===== config.mk =====
export PLATFORM = asap7
export DESIGN_NAME = filter_fir
export DESIGN_NICKNAME = d
export VERILOG_FILES = /design/src/rtl/fir_pkg.sv /design/src/rtl/fir_tap_reg.sv /design/src/rtl/filter_fir.sv
export SDC_FILE = /design/constraint.sdc
export NUM_CORES = 1
export LEC_CHECK = 0
export ABC_AREA = 0
export BUFFER_PORTS_ARGS = -buffer_cell BUFx2_ASAP7_75t_R
export CORE_MARGIN = 1
export CORE_UTILIZATION = 53
export CORNER = TC
export CTS_BUF_LIST = BUFx4_ASAP7_75t_R BUFx8_ASAP7_75t_R
export DETAILED_ROUTE_END_ITERATION = 10
export MAX_ROUTING_LAYER = M5
export PLACE_DENSITY = 0.81
export SLEW_MARGIN = 5
export SYNTH_ARGS = -nofsm -noshare
export SYNTH_HDL_FRONTEND = slang
export SYNTH_SLANG_ARGS = --single-unit

===== constraint.sdc =====
# times in ps, capacitances in fF
create_clock -name clk -period 626 [get_ports clk]
set_input_delay 125.2 -clock clk [delete_from_list [all_inputs] [get_ports clk]]
set_output_delay 125.2 -clock clk [all_outputs]
set_load 0.5 [all_outputs]

===== src/rtl/fir_pkg.sv =====
// Shared constants for the 5-tap low-pass FIR: widths, output scaling and coefficients.
package fir_pkg;

    localparam int unsigned DATA_W = 8;
    localparam int unsigned OUT_W  = 10;
    localparam int unsigned TAPS   = 5;
    localparam int unsigned SHIFT  = 2;
    // 255 * (5+4+3+2+1) = 3825 fits in 12 bits, so the sum can never wrap
    localparam int unsigned ACC_W  = 12;

    localparam int unsigned COEF [TAPS] = '{5, 4, 3, 2, 1};

endpackage


===== src/rtl/fir_tap_reg.sv =====
// One delay-line stage: a sample-wide register cleared asynchronously by rst.
module fir_tap_reg
    import fir_pkg::*;
#(
    parameter int unsigned WIDTH = DATA_W
) (
    input  logic             clk,
    input  logic             rst,
    input  logic [WIDTH-1:0] d,
    output logic [WIDTH-1:0] q
);

    always_ff @(posedge clk or posedge rst) begin
        if (rst) begin
            q <= '0;
        end else begin
            q <= d;
        end
    end

endmodule


===== src/rtl/filter_fir.sv =====
// Direct-form 5-tap FIR: delay line of tap registers, combinational MAC, registered
// output scaled down by SHIFT with plain truncation.
module filter_fir
    import fir_pkg::*;
(
    input  logic              clk,
    input  logic              rst,
    input  logic [DATA_W-1:0] x,
    output logic [OUT_W-1:0]  dataout
);

    // dline[k] holds x delayed by k samples
    logic [DATA_W-1:0] dline [1:TAPS-1];
    logic [ACC_W-1:0]  acc;
    logic [OUT_W-1:0]  dataout_d;

    for (genvar i = 1; i < TAPS; i++) begin : g_dline
        if (i == 1) begin : g_first
            fir_tap_reg #(
                .WIDTH(DATA_W)
            ) u_tap (
                .clk(clk),
                .rst(rst),
                .d  (x),
                .q  (dline[i])
            );
        end else begin : g_rest
            fir_tap_reg #(
                .WIDTH(DATA_W)
            ) u_tap (
                .clk(clk),
                .rst(rst),
                .d  (dline[i-1]),
                .q  (dline[i])
            );
        end
    end

    always_comb begin
        acc = ACC_W'(COEF[0]) * ACC_W'(x);
        for (int i = 1; i < TAPS; i++) begin
            acc = acc + ACC_W'(COEF[i]) * ACC_W'(dline[i]);
        end
    end

    assign dataout_d = OUT_W'(acc >> SHIFT);

    always_ff @(posedge clk or posedge rst) begin
        if (rst) begin
            dataout <= '0;
        end else begin
            dataout <= dataout_d;
        end
    end

endmodule


===== asap7_excerpts/config.mk =====
# Some lines of asap7/config.mk
# A value set with ?= is a default, which the design's own settings replace.
export DONT_USE_CELLS          = *x1p*_ASAP7* *xp*_ASAP7*
export DONT_USE_CELLS          += SDF* ICG*
export MIN_ROUTING_LAYER       ?= M2
export MIN_CLK_ROUTING_LAYER   ?= M4
export MAX_ROUTING_LAYER       ?= M7

===== asap7_excerpts/tech.lef =====
# Some lines of asap7/lef/asap7_tech_1x_201209.lef
LAYER M2
  TYPE ROUTING ;
  DIRECTION HORIZONTAL ;
  WIDTH 0.018 ;
  PITCH 0.045 0.036 ;
END M2
LAYER M3
  TYPE ROUTING ;
  DIRECTION VERTICAL ;
  PITCH 0.036 ;
  WIDTH 0.018 ;
END M3
LAYER M4
  TYPE ROUTING ;
  DIRECTION HORIZONTAL ;
  PITCH 0.048 ;
  WIDTH 0.024 ;
END M4
LAYER M5
  TYPE ROUTING ;
  DIRECTION VERTICAL ;
  PITCH 0.048 ;
  WIDTH 0.024 ;
END M5
LAYER M6
  TYPE ROUTING ;
  DIRECTION HORIZONTAL ;
  PITCH 0.064 ;
  WIDTH 0.032 ;
END M6
LAYER M7
  TYPE ROUTING ;
  DIRECTION VERTICAL ;
  PITCH 0.064 ;
  WIDTH 0.032 ;
  TYPE ROUTING ;
  DIRECTION VERTICAL ;
END M7
# Some lines of asap7/lef/asap7sc7p5t_28_R_1x_220121a.lef
SITE asap7sc7p5t
  CLASS CORE ;
  SIZE 0.054 BY 0.270 ;
END asap7sc7p5t

===== asap7_excerpts/setRC.tcl =====
# Some lines of asap7/setRC.tcl
# Resistance in kohm and capacitance in fF, per um of wire. Final timing uses extracted values instead.
set_layer_rc -layer M2 -resistance 4.62311E-02 -capacitance 1.84542E-01
set_layer_rc -layer M3 -resistance 3.63251E-02 -capacitance 1.53955E-01
set_layer_rc -layer M4 -resistance 2.03083E-02 -capacitance 1.89434E-01
set_layer_rc -layer M5 -resistance 1.93005E-02 -capacitance 1.71593E-01
set_layer_rc -layer M6 -resistance 1.18619E-02 -capacitance 1.76146E-01
set_layer_rc -layer M7 -resistance 1.25311E-02 -capacitance 1.47030E-01
set_wire_rc -signal -resistance 3.23151E-02 -capacitance 1.73323E-01
set_wire_rc -clock -resistance 5.13971E-02 -capacitance 1.44549E-01

===== asap7_excerpts/cells.lib =====
/* Excerpt of the cell library that the flow read, with its values unchanged. Cells: for some kinds
   of gate, the type with the most instances after synthesis of run 1. Some cells of the worst setup
   path after synthesis of run 1 are included. Some of that path's arcs have their delay table, with
   only the index points near the path's slews and loads. Of an arc's conditions, only those that
   set its delay on the path are kept. The other tables are samples, cut to their first index
   points. Units and nominal conditions, the same in each file, are given once. Everything else is
   left out. */
/* asap7/lib/NLDM/asap7sc7p5t_AO_RVT_TT_nldm_211120.lib.gz */
library (asap7sc7p5t_AO_RVT_TT_nldm_211120) {
  delay_model : table_lookup;
  capacitive_load_unit (1,ff);
  leakage_power_unit : "1pW";
  time_unit : "1ps";
  voltage_unit : "1V";
  input_threshold_pct_fall : 50;
  input_threshold_pct_rise : 50;
  nom_temperature : 25;
  nom_voltage : 0.7;
  output_threshold_pct_fall : 50;
  output_threshold_pct_rise : 50;
  slew_lower_threshold_pct_fall : 10;
  slew_lower_threshold_pct_rise : 10;
  slew_upper_threshold_pct_fall : 90;
  slew_upper_threshold_pct_rise : 90;
  operating_conditions (PVT_0P7V_25C) {
    process : 1;
    temperature : 25;
    voltage : 0.7;
  }
  lu_table_template (delay_template_7x7_x1) {
    variable_1 : input_net_transition;
    variable_2 : total_output_net_capacitance;
  }
  cell (AO32x1_ASAP7_75t_R) {
    area : 0.11664;
    pin (Y) {
      direction : output;
      function : "(A1 * A2 * A3) + (B1 * B2)";
      timing () {
        related_pin : "A1";
        timing_sense : positive_unate;
        timing_type : combinational;
        when : "(A2 * A3 * B1 * !B2)";
        cell_rise (delay_template_7x7_x1) {
          index_1 ("10, 20, 40");
          index_2 ("0.72, 1.44, 2.88");
          values ( \
            "23.6547, 27.4155, 33.9073", \
            "26.7533, 30.5041, 36.9955", \
            "31.8499, 35.6731, 42.2227" \
          );
        }
      }
    }
    pin (A1) {
      direction : input;
      capacitance : 0.502399;
    }
    pin (A2) {
      direction : input;
      capacitance : 0.416872;
    }
    pin (A3) {
      direction : input;
      capacitance : 0.465327;
    }
    pin (B1) {
      direction : input;
      capacitance : 0.443051;
    }
    pin (B2) {
      direction : input;
      capacitance : 0.401133;
    }
  }
}
/* asap7/lib/NLDM/asap7sc7p5t_INVBUF_RVT_TT_nldm_220122.lib.gz */
library (asap7sc7p5t_INVBUF_RVT_TT_nldm_211120) {
  lu_table_template (delay_template_7x7_x1) {
    variable_1 : input_net_transition;
    variable_2 : total_output_net_capacitance;
  }
  cell (INVx1_ASAP7_75t_R) {
    area : 0.04374;
    leakage_power () {
      value : 51.1588;
    }
    pin (Y) {
      direction : output;
      function : "!A";
      timing () {
        related_pin : "A";
        timing_sense : negative_unate;
        timing_type : combinational;
        cell_rise (delay_template_7x7_x1) {
          index_1 ("20, 40");
          index_2 ("1.44, 2.88");
          values ( \
            "15.2686, 21.1646", \
            "20.6986, 28.2361" \
          );
        }
      }
    }
    pin (A) {
      direction : input;
      capacitance : 0.619928;
    }
  }
}
/* asap7/lib/NLDM/asap7sc7p5t_OA_RVT_TT_nldm_211120.lib.gz */
library (asap7sc7p5t_OA_RVT_TT_nldm_211120) {
  lu_table_template (delay_template_7x7_x1) {
    variable_1 : input_net_transition;
    variable_2 : total_output_net_capacitance;
  }
  cell (OAI22x1_ASAP7_75t_R) {
    area : 0.1458;
    pin (Y) {
      direction : output;
      function : "(!A1 * !A2) + (!B1 * !B2)";
      timing () {
        related_pin : "B2";
        timing_sense : negative_unate;
        timing_type : combinational;
        when : "(A1 * A2 * !B1)";
        cell_rise (delay_template_7x7_x1) {
          index_1 ("10, 20");
          index_2 ("0.72, 1.44");
          values ( \
            "13.6319, 16.5151", \
            "16.9102, 19.8147" \
          );
        }
      }
    }
    pin (A1) {
      direction : input;
      capacitance : 1.07027;
    }
    pin (A2) {
      direction : input;
      capacitance : 1.2082;
    }
    pin (B1) {
      direction : input;
      capacitance : 0.978748;
    }
    pin (B2) {
      direction : input;
      capacitance : 1.12179;
    }
  }
}
/* asap7/lib/NLDM/asap7sc7p5t_SEQ_RVT_TT_nldm_220123.lib */
library (asap7sc7p5t_SEQ_RVT_TT_nldm_220123) {
  power_lut_template (passive_power_template_7x1) {
    variable_1 : input_transition_time;
  }
  cell (DFFASRHQNx1_ASAP7_75t_R) {
    area : 0.37908;
    leakage_power () {
      value : 288.555;
    }
    pin (QN) {
      direction : output;
      function : "IQN";
    }
    pin (CLK) {
      direction : input;
      capacitance : 0.462899;
      internal_power () {
        when : "(!D * !RESETN * !SETN * !QN)";
        rise_power (passive_power_template_7x1) {
          index_1 ("5, 10, 20");
          values ( \
            "0.267014, 0.264108, 0.259228" \
          );
        }
      }
    }
    pin (D) {
      direction : input;
      capacitance : 0.561679;
    }
    pin (RESETN) {
      direction : input;
      capacitance : 0.73979;
    }
    pin (SETN) {
      direction : input;
      capacitance : 1.07945;
    }
    ff (IQN,IQNN) {
      clear : "!SETN";
      clocked_on : "CLK";
      next_state : "!D";
      preset : "!RESETN";
    }
  }
}
/* asap7/lib/NLDM/asap7sc7p5t_SIMPLE_RVT_TT_nldm_211120.lib.gz */
library (asap7sc7p5t_SIMPLE_RVT_TT_nldm_211120) {
  lu_table_template (delay_template_7x7_x1) {
    variable_1 : input_net_transition;
    variable_2 : total_output_net_capacitance;
  }
  power_lut_template (power_template_7x7_x1) {
    variable_1 : input_transition_time;
    variable_2 : total_output_net_capacitance;
  }
  cell (FAx1_ASAP7_75t_R) {
    area : 0.20412;
    leakage_power () {
      value : 212.189;
    }
    pin (CON) {
      direction : output;
      function : "(!A * !B) + (!A * !CI) + (!B * !CI)";
      internal_power () {
        related_pin : "CI";
        when : "(!A * B)";
        rise_power (power_template_7x7_x1) {
          index_1 ("5, 10, 20");
          index_2 ("0.72, 1.44, 2.88");
          values ( \
            "0.210659, 0.211477, 0.212252", \
            "0.209169, 0.209889, 0.210842", \
            "0.204622, 0.206806, 0.208157" \
          );
        }
      }
    }
    pin (SN) {
      direction : output;
      function : "(A * B * !CI) + (A * !B * CI) + (!A * B * CI) + (!A * !B * !CI)";
    }
    pin (A) {
      direction : input;
      capacitance : 1.82696;
    }
    pin (B) {
      direction : input;
      capacitance : 1.99671;
    }
    pin (CI) {
      direction : input;
      capacitance : 1.49446;
    }
  }
  cell (MAJx2_ASAP7_75t_R) {
    area : 0.13122;
    pin (Y) {
      direction : output;
      function : "(A * B) + (A * C) + (B * C)";
      timing () {
        related_pin : "A";
        timing_sense : positive_unate;
        timing_type : combinational;
        when : "(B * !C)";
        cell_fall (delay_template_7x7_x1) {
          index_1 ("5, 10, 20");
          index_2 ("1.44, 2.88");
          values ( \
            "25.9085, 29.4575", \
            "27.2903, 30.8403", \
            "30.4606, 34.0096" \
          );
        }
      }
    }
    pin (A) {
      direction : input;
      capacitance : 0.597618;
    }
    pin (B) {
      direction : input;
      capacitance : 1.12771;
    }
    pin (C) {
      direction : input;
      capacitance : 0.95901;
    }
  }
}

# --- Yosys cells after proc, flatten, opt, wreduce, memory -nomap -nowiden ---
# Cells that the tools add are included.
totals:
  regBits: 42
  input_bits: 10
  word_cells: 11
classes:
  multipliers: 2
  addsub: 4
op_table:
  columns: ["cell", "count"]
  rows:
  - ["adder 11 x 10 -> 12 bit", 1]
  - ["adder 12 x 10 -> 12 bit", 1]
  - ["adder 12 x 8 -> 12 bit", 1]
  - ["adder 12 x 9 -> 12 bit", 1]
  - ["multiplier 3 x 8 -> 11 bit (first input constant)", 1]
  - ["multiplier 2 x 8 -> 10 bit (first input constant)", 1]

# --- Longest topological paths before layout ---
# Gate-level depths: netlist of run 1.
logic_depth:
  ltp_word: 5
  depth_mapped: 13

# --- Cells and area by module ---
# A second synthesis of run 1 with hierarchy kept.
unflattened:
  cells_unflattened: 244
  hier_area_um2: 37.150
by_module_without_submodules:
  columns: ["mod", "cells_each", "area_each_um2", "instances"]
  rows:
  - ["filter_fir", 172, 22.220, 1]
  - ["fir_tap_reg", 18, 3.732, 4]

# --- Worst setup path after synthesis of run 1 ---
# OpenSTA, ideal clock, no wires.
synth_path:
  path_kind: "input-to-reg"
  from: "input x[1]"
  to: "register dataout[9]"
  arrival_ps: 582.4
  setup_time_ps: 21.5
  path_buffers: 0
  required_ps: 604.5
  slack_ps: 22.1
  stages: 12
  path_cell_list: "FAx1 -> INVx1 -> FAx1 -> FAx1 -> FAx1 -> OR2x2 -> FAx1 -> INVx1 -> MAJx2 -> MAJx2 -> OAI22x1 -> AO32x1"
synth_between:
  elab_chain_len: 5
synth_rtl:
  columns: ["item", "line_no", "source"]
  rows:
  - ["start, declared", "filter_fir.sv:8", "input logic [DATA_W-1:0] x,"]
  - ["multiplier 3 x 8 -> 11 bit", "filter_fir.sv:40", "acc = ACC_W'(COEF[0]) * ACC_W'(x);"]
  - ["adder 11 x 10 -> 12 bit", "filter_fir.sv:42", "acc = acc + ACC_W'(COEF[i]) * ACC_W'(dline[i]);"]
  - ["adder 12 x 10 -> 12 bit", "filter_fir.sv:42", null]
  - ["adder 12 x 9 -> 12 bit", "filter_fir.sv:42", null]
  - ["adder 12 x 8 -> 12 bit", "filter_fir.sv:42", null]
  - ["via acc[11]", "filter_fir.sv:14", "logic [ACC_W-1:0] acc;"]
  - ["end signal, assigned", "filter_fir.sv:52", "dataout <= dataout_d;"]
  - ["end, declared", "filter_fir.sv:9", "output logic [OUT_W-1:0] dataout"]
# The timed path passes the listed nets, and every way through them passes these cells.

# --- Worst setup path after layout of run 1 ---
layout_path:
  from: "register g_dline[2].g_rest.u_tap.q[4]"
  to: "register dataout[5]"
layout_between:
  elab_chain_len: 4
layout_rtl:
  columns: ["item", "line_no", "source"]
  rows:
  - ["start, declared", "fir_tap_reg.sv:10", "output logic [WIDTH-1:0] q"]
  - ["start signal, assigned", "fir_tap_reg.sv:15", "q <= '0;"]
  - ["start signal, assigned", "fir_tap_reg.sv:17", "q <= d;"]
  - ["multiplier 2 x 8 -> 10 bit", "filter_fir.sv:42", null]
  - ["adder 12 x 10 -> 12 bit", "filter_fir.sv:42", null]
  - ["adder 12 x 9 -> 12 bit", "filter_fir.sv:42", null]
  - ["adder 12 x 8 -> 12 bit", "filter_fir.sv:42", null]
  - ["via acc[7]", "filter_fir.sv:14", null]
# The timed path passes the listed nets, and every way through them passes these cells.

# --- Use of the excerpt's cells after synthesis of run 1 ---
synth_cell_usage:
  columns: ["cell", "count", "total_area_um2"]
  rows:
  - ["INVx1", 62, 2.712]
  - ["DFFASRHQNx1", 42, 15.921]
  - ["FAx1", 36, 7.348]
  - ["MAJx2", 7, 0.919]
  - ["OAI22x1", 1, 0.146]
  - ["AO32x1", 1, 0.117]
  - ["types not in the excerpt (15)", 60, 7.407]
  - ["total", 209, 34.569]

# --- Worst setup path after synthesis of run 1, arc by arc ---
# OpenSTA, ideal clock, no wires.
synth_launch:
  path_kind: "input-to-reg"
  input_arrival_ps: 125.2
synth_arcs:
  columns: ["cell", "pins", "edges", "input_slew_ps", "output_load_fF", "cell_delay_ps"]
  rows:
  - ["FAx1", "A -> SN", "rise -> fall", 0.0, 0.62, 34.1]
  - ["INVx1", "A -> Y", "fall -> rise", 28.2, 2.00, 20.0]
  - ["FAx1", "B -> CON", "rise -> fall", 24.3, 2.00, 29.4]
  - ["FAx1", "CON -> SN", "fall -> rise", 39.0, 1.49, 27.3]
  - ["FAx1", "CI -> SN", "rise -> rise", 55.4, 2.00, 72.0]
  - ["FAx1", "B -> SN", "rise -> fall", 69.2, 2.57, 92.0]
  - ["OR2x2", "A -> Y", "fall -> fall", 62.5, 1.49, 35.9]
  - ["FAx1", "CI -> CON", "fall -> rise", 12.8, 1.59, 27.9]
  - ["INVx1", "A -> Y", "rise -> fall", 58.9, 0.60, 14.3]
  - ["MAJx2", "A -> Y", "fall -> fall", 16.4, 0.96, 28.1]
  - ["MAJx2", "C -> Y", "fall -> fall", 12.2, 2.08, 30.9]
  - ["OAI22x1", "B2 -> Y", "fall -> rise", 15.7, 1.34, 18.0]
  - ["AO32x1", "A1 -> Y", "rise -> rise", 24.9, 0.56, 27.2]
synth_path_end:
  arrival_ps: 582.4
  required_ps: 604.5
  slack_ps: 22.1

==> results by group, run 1 <==
Cells and area
  • Area Overhead vs Synth: 18.8%
  • Number of diodes: 0
  • Nets: roughly 330
  • Most frequent cells in the layout: INVx1 (62), DFFASRHQNx1 (42), TIEHIx1 (42)
  • Fill count: 304
  • Most common cell after layout, fill and taps aside: INVx1
  • Final Cell Area: just over 40 um2
  • Share of layout cells above drive strength 1: 0.287

Clock tree
  • CTS Root Cell: BUFx4
  • CTS tree: built
  • H-tree Lvls: 2
  • Clk sink count: 42
  • Worst skew pair latency: about 57 ps
  • Clock Tree Buf Depth: 2
  • CTS clock-pin slew for the worst setup and hold paths: 25 ps
  • Total CTS buffers: 5

Critical path
  • R2R depth: 12
  • Setup CP Type: flop to flop
  • Worst R2R Setup Slack: 32 ps
  • Crit path capture: dataout[5]
  • CP Max Fanout: 3
  • Startpoint types: flop
  • CP Launch Point: g_dline[2].g_rest.u_tap.q[4]
  • CP arrival: around 630 ps
  • Reg2reg end: dataout[5]
  • Worst Path Required: 667 ps
  • R2R Path Start: g_dline[2].g_rest.u_tap.q[4]
  • Crit end category: flop

Run status
  • Status: finished clean

Drt
  • Vias/cell: 5.23
  • Post-route ant nets: 0
  • Final wirelength: ~450 um
  • Drt wl/cell: 1.32 um
  • DRC violations left: 0
  • DRT iter0 DRCs: 61
  • First-pass DRT Iterations: 2
  • Via count: between 1,500 and 2,000

Worst hold path
  • Worst hold path class: flop to flop
  • Hold_sp: g_dline[3].g_rest.u_tap.q[7]

Die
  • Die width: 10.1 um
  • Initial Util: 0.549
  • Num ports: 20
  • Full die area: 102 um2
  • Cell row count: 29
  • Die Ht: 10.1 um
  • Core box area: 63.0 um2

Global routing
  • Vias in the first global route: roughly 1,900
  • First-pass GRT wire length: roughly 800 um
  • Total Routing Usage GR: 0.0833
  • Global route overflow: 0
  • Largest net degree at the start of global routing: 43

Power and ir drop
  • Share of power burned in registers: 0.242
  • Worst vdd rail ir drop: between 2 and 3 mV
  • Int Power: ~0.00025 W
  • NetSw: 0.000140 W
  • Power density cells: 9570 mW/mm2
  • Total power: 0.000393 W
  • Static Leak: 20.9 nW
  • Clock power share: 0.120
  • Gate power share: 0.638
  • Switching Fraction: 0.356

Place
  • GP Congestion: around 0.54
  • Post-DP HPWL: 385 um
  • Placed cell area: ~40 um2
  • Port-buffer cells: 19
  • DP Worst Slack: -30.9 ps

STA
  • Final slew viol count: 0
  • Fmax: 1680 MHz
  • Fin crit share: 0.949
  • Final hold violation count: 0
  • Endpoints failing setup: 0
  • Slew headroom: 0.601
  • Sum Neg Setup Slack: 0 ps
  • Final Skew: 3.55 ps
  • Worst-margin pin slew: 128 ps
  • Hold slack: 53.6 ps
  • RSZ-0062 raised after global routing: no
  • Setup ws final: 31.8 ps
  • Min Clock Period, post-route: 594 ps

Synth
  • Yosys top cell by area: DFFASRHQNx1
  • Flops & latches, synth: 42
  • Ys Warns: 1
  • Leading post-synthesis cells by cell area: DFFASRHQNx1 (46%), FAx1 (21%), INVx1 (7.8%), XNOR2x2 (6.5%), XOR2x2 (4.6%)
  • Synth top area share: 0.461
  • Post-synthesis cell count: 209
  • Avg Inst Size Synth: 0.165 um2
  • Count of cell types in the netlist: 21
  • Synthesized area: 34.6 um2
  • Seq/Total Area, Yosys: 0.461

Job
  • Max cap viols: 0
## synthesized netlist by cell type (all sizes together)
cell,instances
DFFASRHQN,42
FA,36
OR2,7
XOR2,10
XNOR2,15
OA31,1
OA21,5
TIEHI,1
AO222,1
INV,62
OR3,2
MAJ,7
AO32,1
NOR2,3
AND2,1
NOR3,1
NAND2,8
AO21,4
OAI22,1
AND3,1
## per-layer routing
metal  GRT usage  wire [um]  vias to the layer above
M6             -          0                        0
M4        0.0239         53                       12
M7             -          0                        -
M5        0.0139          8                        0
M1             -          -                      631
M2         0.143        147                     1057
M3         0.132        243                       99
## cells by family (layout without fill, tap and decap cells)
family | after synthesis | in the layout | synth area share
compound gates | 13 | 13 | 0.0439
xor+xnor | 25 | 25 | 0.116
fa+ha+maj | 43 | 43 | 0.239
buf+inv | 62 | 98 | 0.0784
flops | 42 | 42 | 0.461
other cells | 1 | 42 | 0.00127
simple gates | 23 | 23 | 0.0603
## power by group through the flow
| stage | clock, W | sequential [W] | combinational, W |
|---|---|---|---|
| floorplan | 0 | 0.0000968 | 0.000211 |
| CTS | 0.0000478 | 0.0000953 | 0.000251 |
| global route | 0.0000501 | 0.0000958 | 0.000262 |
| detailed placement | 0 | 0.0000974 | 0.000251 |
| global placement | 0 | 0.0000971 | 0.000247 |
| finish | 0.0000470 | 0.0000952 | 0.000251 |
## registers in the layout, summed over array words and instances, names as in the netlist
signal	count
dataout	10
g_dline.g_first.u_tap.q	8
g_dline.g_rest.u_tap.q	24
## worst min path at each step
stage                                        end  cells after the start
detailed placement  g_dline[4].g_rest.u_tap.q[7]                      1
CTS                 g_dline[4].g_rest.u_tap.q[7]                      1
global placement    g_dline[4].g_rest.u_tap.q[7]                      1
global route        g_dline[4].g_rest.u_tap.q[7]                      1
finish              g_dline[4].g_rest.u_tap.q[7]                      1
floorplan           g_dline[4].g_rest.u_tap.q[7]                      1
## area by class of cell
type	count	area [um2]	share of cell area
flip-flops and latches	42	15.9	0.388
multi-input cells	104	15.9	0.387
inverters	62	2.71	0.0661
repair buffers	28	2.17	0.0529
tie cells	42	1.84	0.0447
well taps	58	1.69	0.0412
clock buffers	6	0.685	0.0167
clock inverters	2	0.146	0.00355
## worst max-delay path, cell delays in order (launching register included)
cell and delay, ps:
DFFASRHQNx1 59, INVx1 28, FAx1 52, INVx1 22, FAx1 61, FAx1 75
FAx1 102, FAx1 55, INVx1 17, MAJx2 29, MAJx2 30, BUFx3 20
XNOR2x2 28
## through the flow
stage                util  std cells
floorplan               -        250
global placement    0.637        335
detailed placement  0.637        335
CTS                 0.650        343
global route        0.652        344
finish              0.652        344
## repair_timing
action,CTS,global route
setup endpoints to repair,0,2
hold buffers,0,0
setup buffers,0,1
gates resized for setup,0,0
(Power assumes the default switching activity.)
==> inputs of run 2 (changes only) <==
clock period = 740 ps   (was 626 ps; I/O delays follow)
==> run 2 against run 1 <==
Global-route usage shrank 0.12 points. Design area shrank 1.7%. Hold slack gained 1.9 ps. Sequential cell count is the same. Clock skew shrank 0.19 ps. Power shrank 19%. Core utilization shrank 1.1 points. Clock power shrank 16%. Count of clock-buffer cells in the layout is the same. Critical path type is now primary input to flop.
==> results by group, run 2 (same netlist as run 1, synthesis figures left out) <==
Die
  • Full die area: approximately 100 um2
  • Num ports: 20
  • Core box area: 63.0 um2
  • Die width: roughly 10 um
  • Initial Util: 0.549
  • Die Ht: between 10 and 15 um
  • Cell row count: 29

Drt
  • Drt wl/cell: ~1.3 um
  • Vias/cell: 5.31
  • First-pass DRT Iterations: 2
  • DRT iter0 DRCs: 54
  • DRC violations left: 0
  • Via count: 1,784
  • Post-route ant nets: 0
  • Final wirelength: 444 um

Cells and area
  • Max FFs per register: 24
  • Final Cell Area: 40.4 um2
  • Top reg by flops: g_dline.g_rest.u_tap.q
  • Top flop regs: g_dline.g_rest.u_tap.q: 24 flops, dataout: 10 flops, g_dline.g_first.u_tap.q: 8 flops
  • Share of layout cells above drive strength 1: 0.266
  • Nets: between 300 and 400
  • Number of diodes: 0
  • Area Overhead vs Synth: 16.7%
  • Most frequent cells in the layout: INVx1 (62), DFFASRHQNx1 (42), TIEHIx1 (42)
  • Most common cell after layout, fill and taps aside: INVx1

STA
  • Setup ws final: about 110 ps
  • Endpoints failing setup: 0
  • Hold slack: about 55 ps
  • Min Clock Period, post-route: 631 ps
  • Slew headroom: 0.594
  • RSZ-0062 raised after global routing: no
  • Worst-margin pin slew: 130 ps
  • Final Skew: 3.37 ps
  • Fmax: 1580 MHz
  • Final slew viol count: 0
  • Final hold violation count: 0
  • Fin crit share: 0.853
  • Sum Neg Setup Slack: 0 ps

Power and ir drop
  • Worst vdd rail ir drop: 2.40 mV
  • Power density cells: 7890 mW/mm2
  • Static Leak: roughly 20 nW
  • Total power: 0.000318 W

Critical path
  • Startpoint types: primary input
  • CP Max Fanout: 4
  • Worst Path Required: ~800 ps
  • Crit end category: flop
  • Setup CP Type: primary input to flop
  • CP arrival: 670 ps

Clock tree
  • CTS Hold Bufs: 0
  • H-tree Lvls: 2
  • Worst skew pair latency: 57 ps
  • Clock Tree Buf Depth: 2
  • Post-CTS setup buffers: 0
  • CTS tree: built
  • Clk sink count: 42
  • Resized Gates After CTS: 0
  • Total CTS buffers: 5
  • CTS clock-pin slew for the worst setup and hold paths: 23 ps
  • CTS Root Cell: BUFx4

Place
  • Port-buffer cells: 19
  • DP Worst Slack: 48.3 ps
  • Post-DP HPWL: 379 um
  • Placed cell area: 39.5 um2
  • GP Congestion: 0.566

Worst hold path
  • Worst hold path class: flop to flop

Global routing
  • Total Routing Usage GR: 0.0820
  • Vias in the first global route: 1,869
  • Global route overflow: 0
  • Largest net degree at the start of global routing: 43
  • First-pass GRT wire length: 803 um

Job
  • Max cap viols: 0

Run status
  • Status: finished clean
-- run 2: report_power, final --
| part | switching [W] | total [W] | internal, W |
|---|---|---|---|
| clock | 0.0000219 | 0.0000397 | 0.0000177 |
| combinational | 0.0000877 | 0.000198 | 0.000110 |
| sequential | 0.00000460 | 0.0000806 | 0.0000760 |
| total | 0.000114 | 0.000318 | 0.000204 |
-- run 2: final timing paths --
path / endpoint / start / depth (start not counted) / slack [ps]
setup / recovery: dataout[9] / x[1] / 13 / 109
hold / removal: g_dline[4].g_rest.u_tap.q[7] / g_dline[3].g_rest.u_tap.q[7] / 1 / 55
setup reg to reg: dataout[9] / g_dline[2].g_rest.u_tap.q[3] / 13 / 131
hold reg to reg: g_dline[4].g_rest.u_tap.q[7] / g_dline[3].g_rest.u_tap.q[7] / 1 / 55
max in group asynchronous: g_dline[3].g_rest.u_tap.q[6] / rst / 3 / 575
min in group asynchronous: dataout[3] / rst / 3 / 128
-- run 2: cell type report --
| type | instances | area [um2] |
|---|---|---|
| fill | 307 | 22.6 |
| clock inverter | 2 | 0.146 |
| inverter | 62 | 2.71 |
| tap | 58 | 1.69 |
| tie | 42 | 1.84 |
| sequential | 42 | 15.9 |
| multi-input combinational | 104 | 15.9 |
| timing repair buffer | 20 | 1.47 |
| clock buffer | 6 | 0.685 |
-- run 2: worst max-delay path, cell delays in order --
cell and delay [ps]:
BUFx2 24, FAx1 44, INVx1 21, FAx1 60
FAx1 77, FAx1 99, OR2x2 41, FAx1 30
INVx1 16, MAJx2 29, MAJx2 31, OAI22x1 19
AO32x1 28
-- run 2: through the flow --
stage / utilization / cells
after floorplan: - / 250
after CTS: 0.641 / 336
final: 0.641 / 336
after global placement: 0.627 / 328
after global routing: 0.641 / 336
after detailed placement: 0.627 / 328
-- run 2: routing by layer --
layer | wire length [um] | global-route usage
M5 | 12 | 0.0211
M2 | 152 | 0.138
M3 | 240 | 0.130
M7 | 0 | -
M4 | 39 | 0.0195
M6 | 0 | -
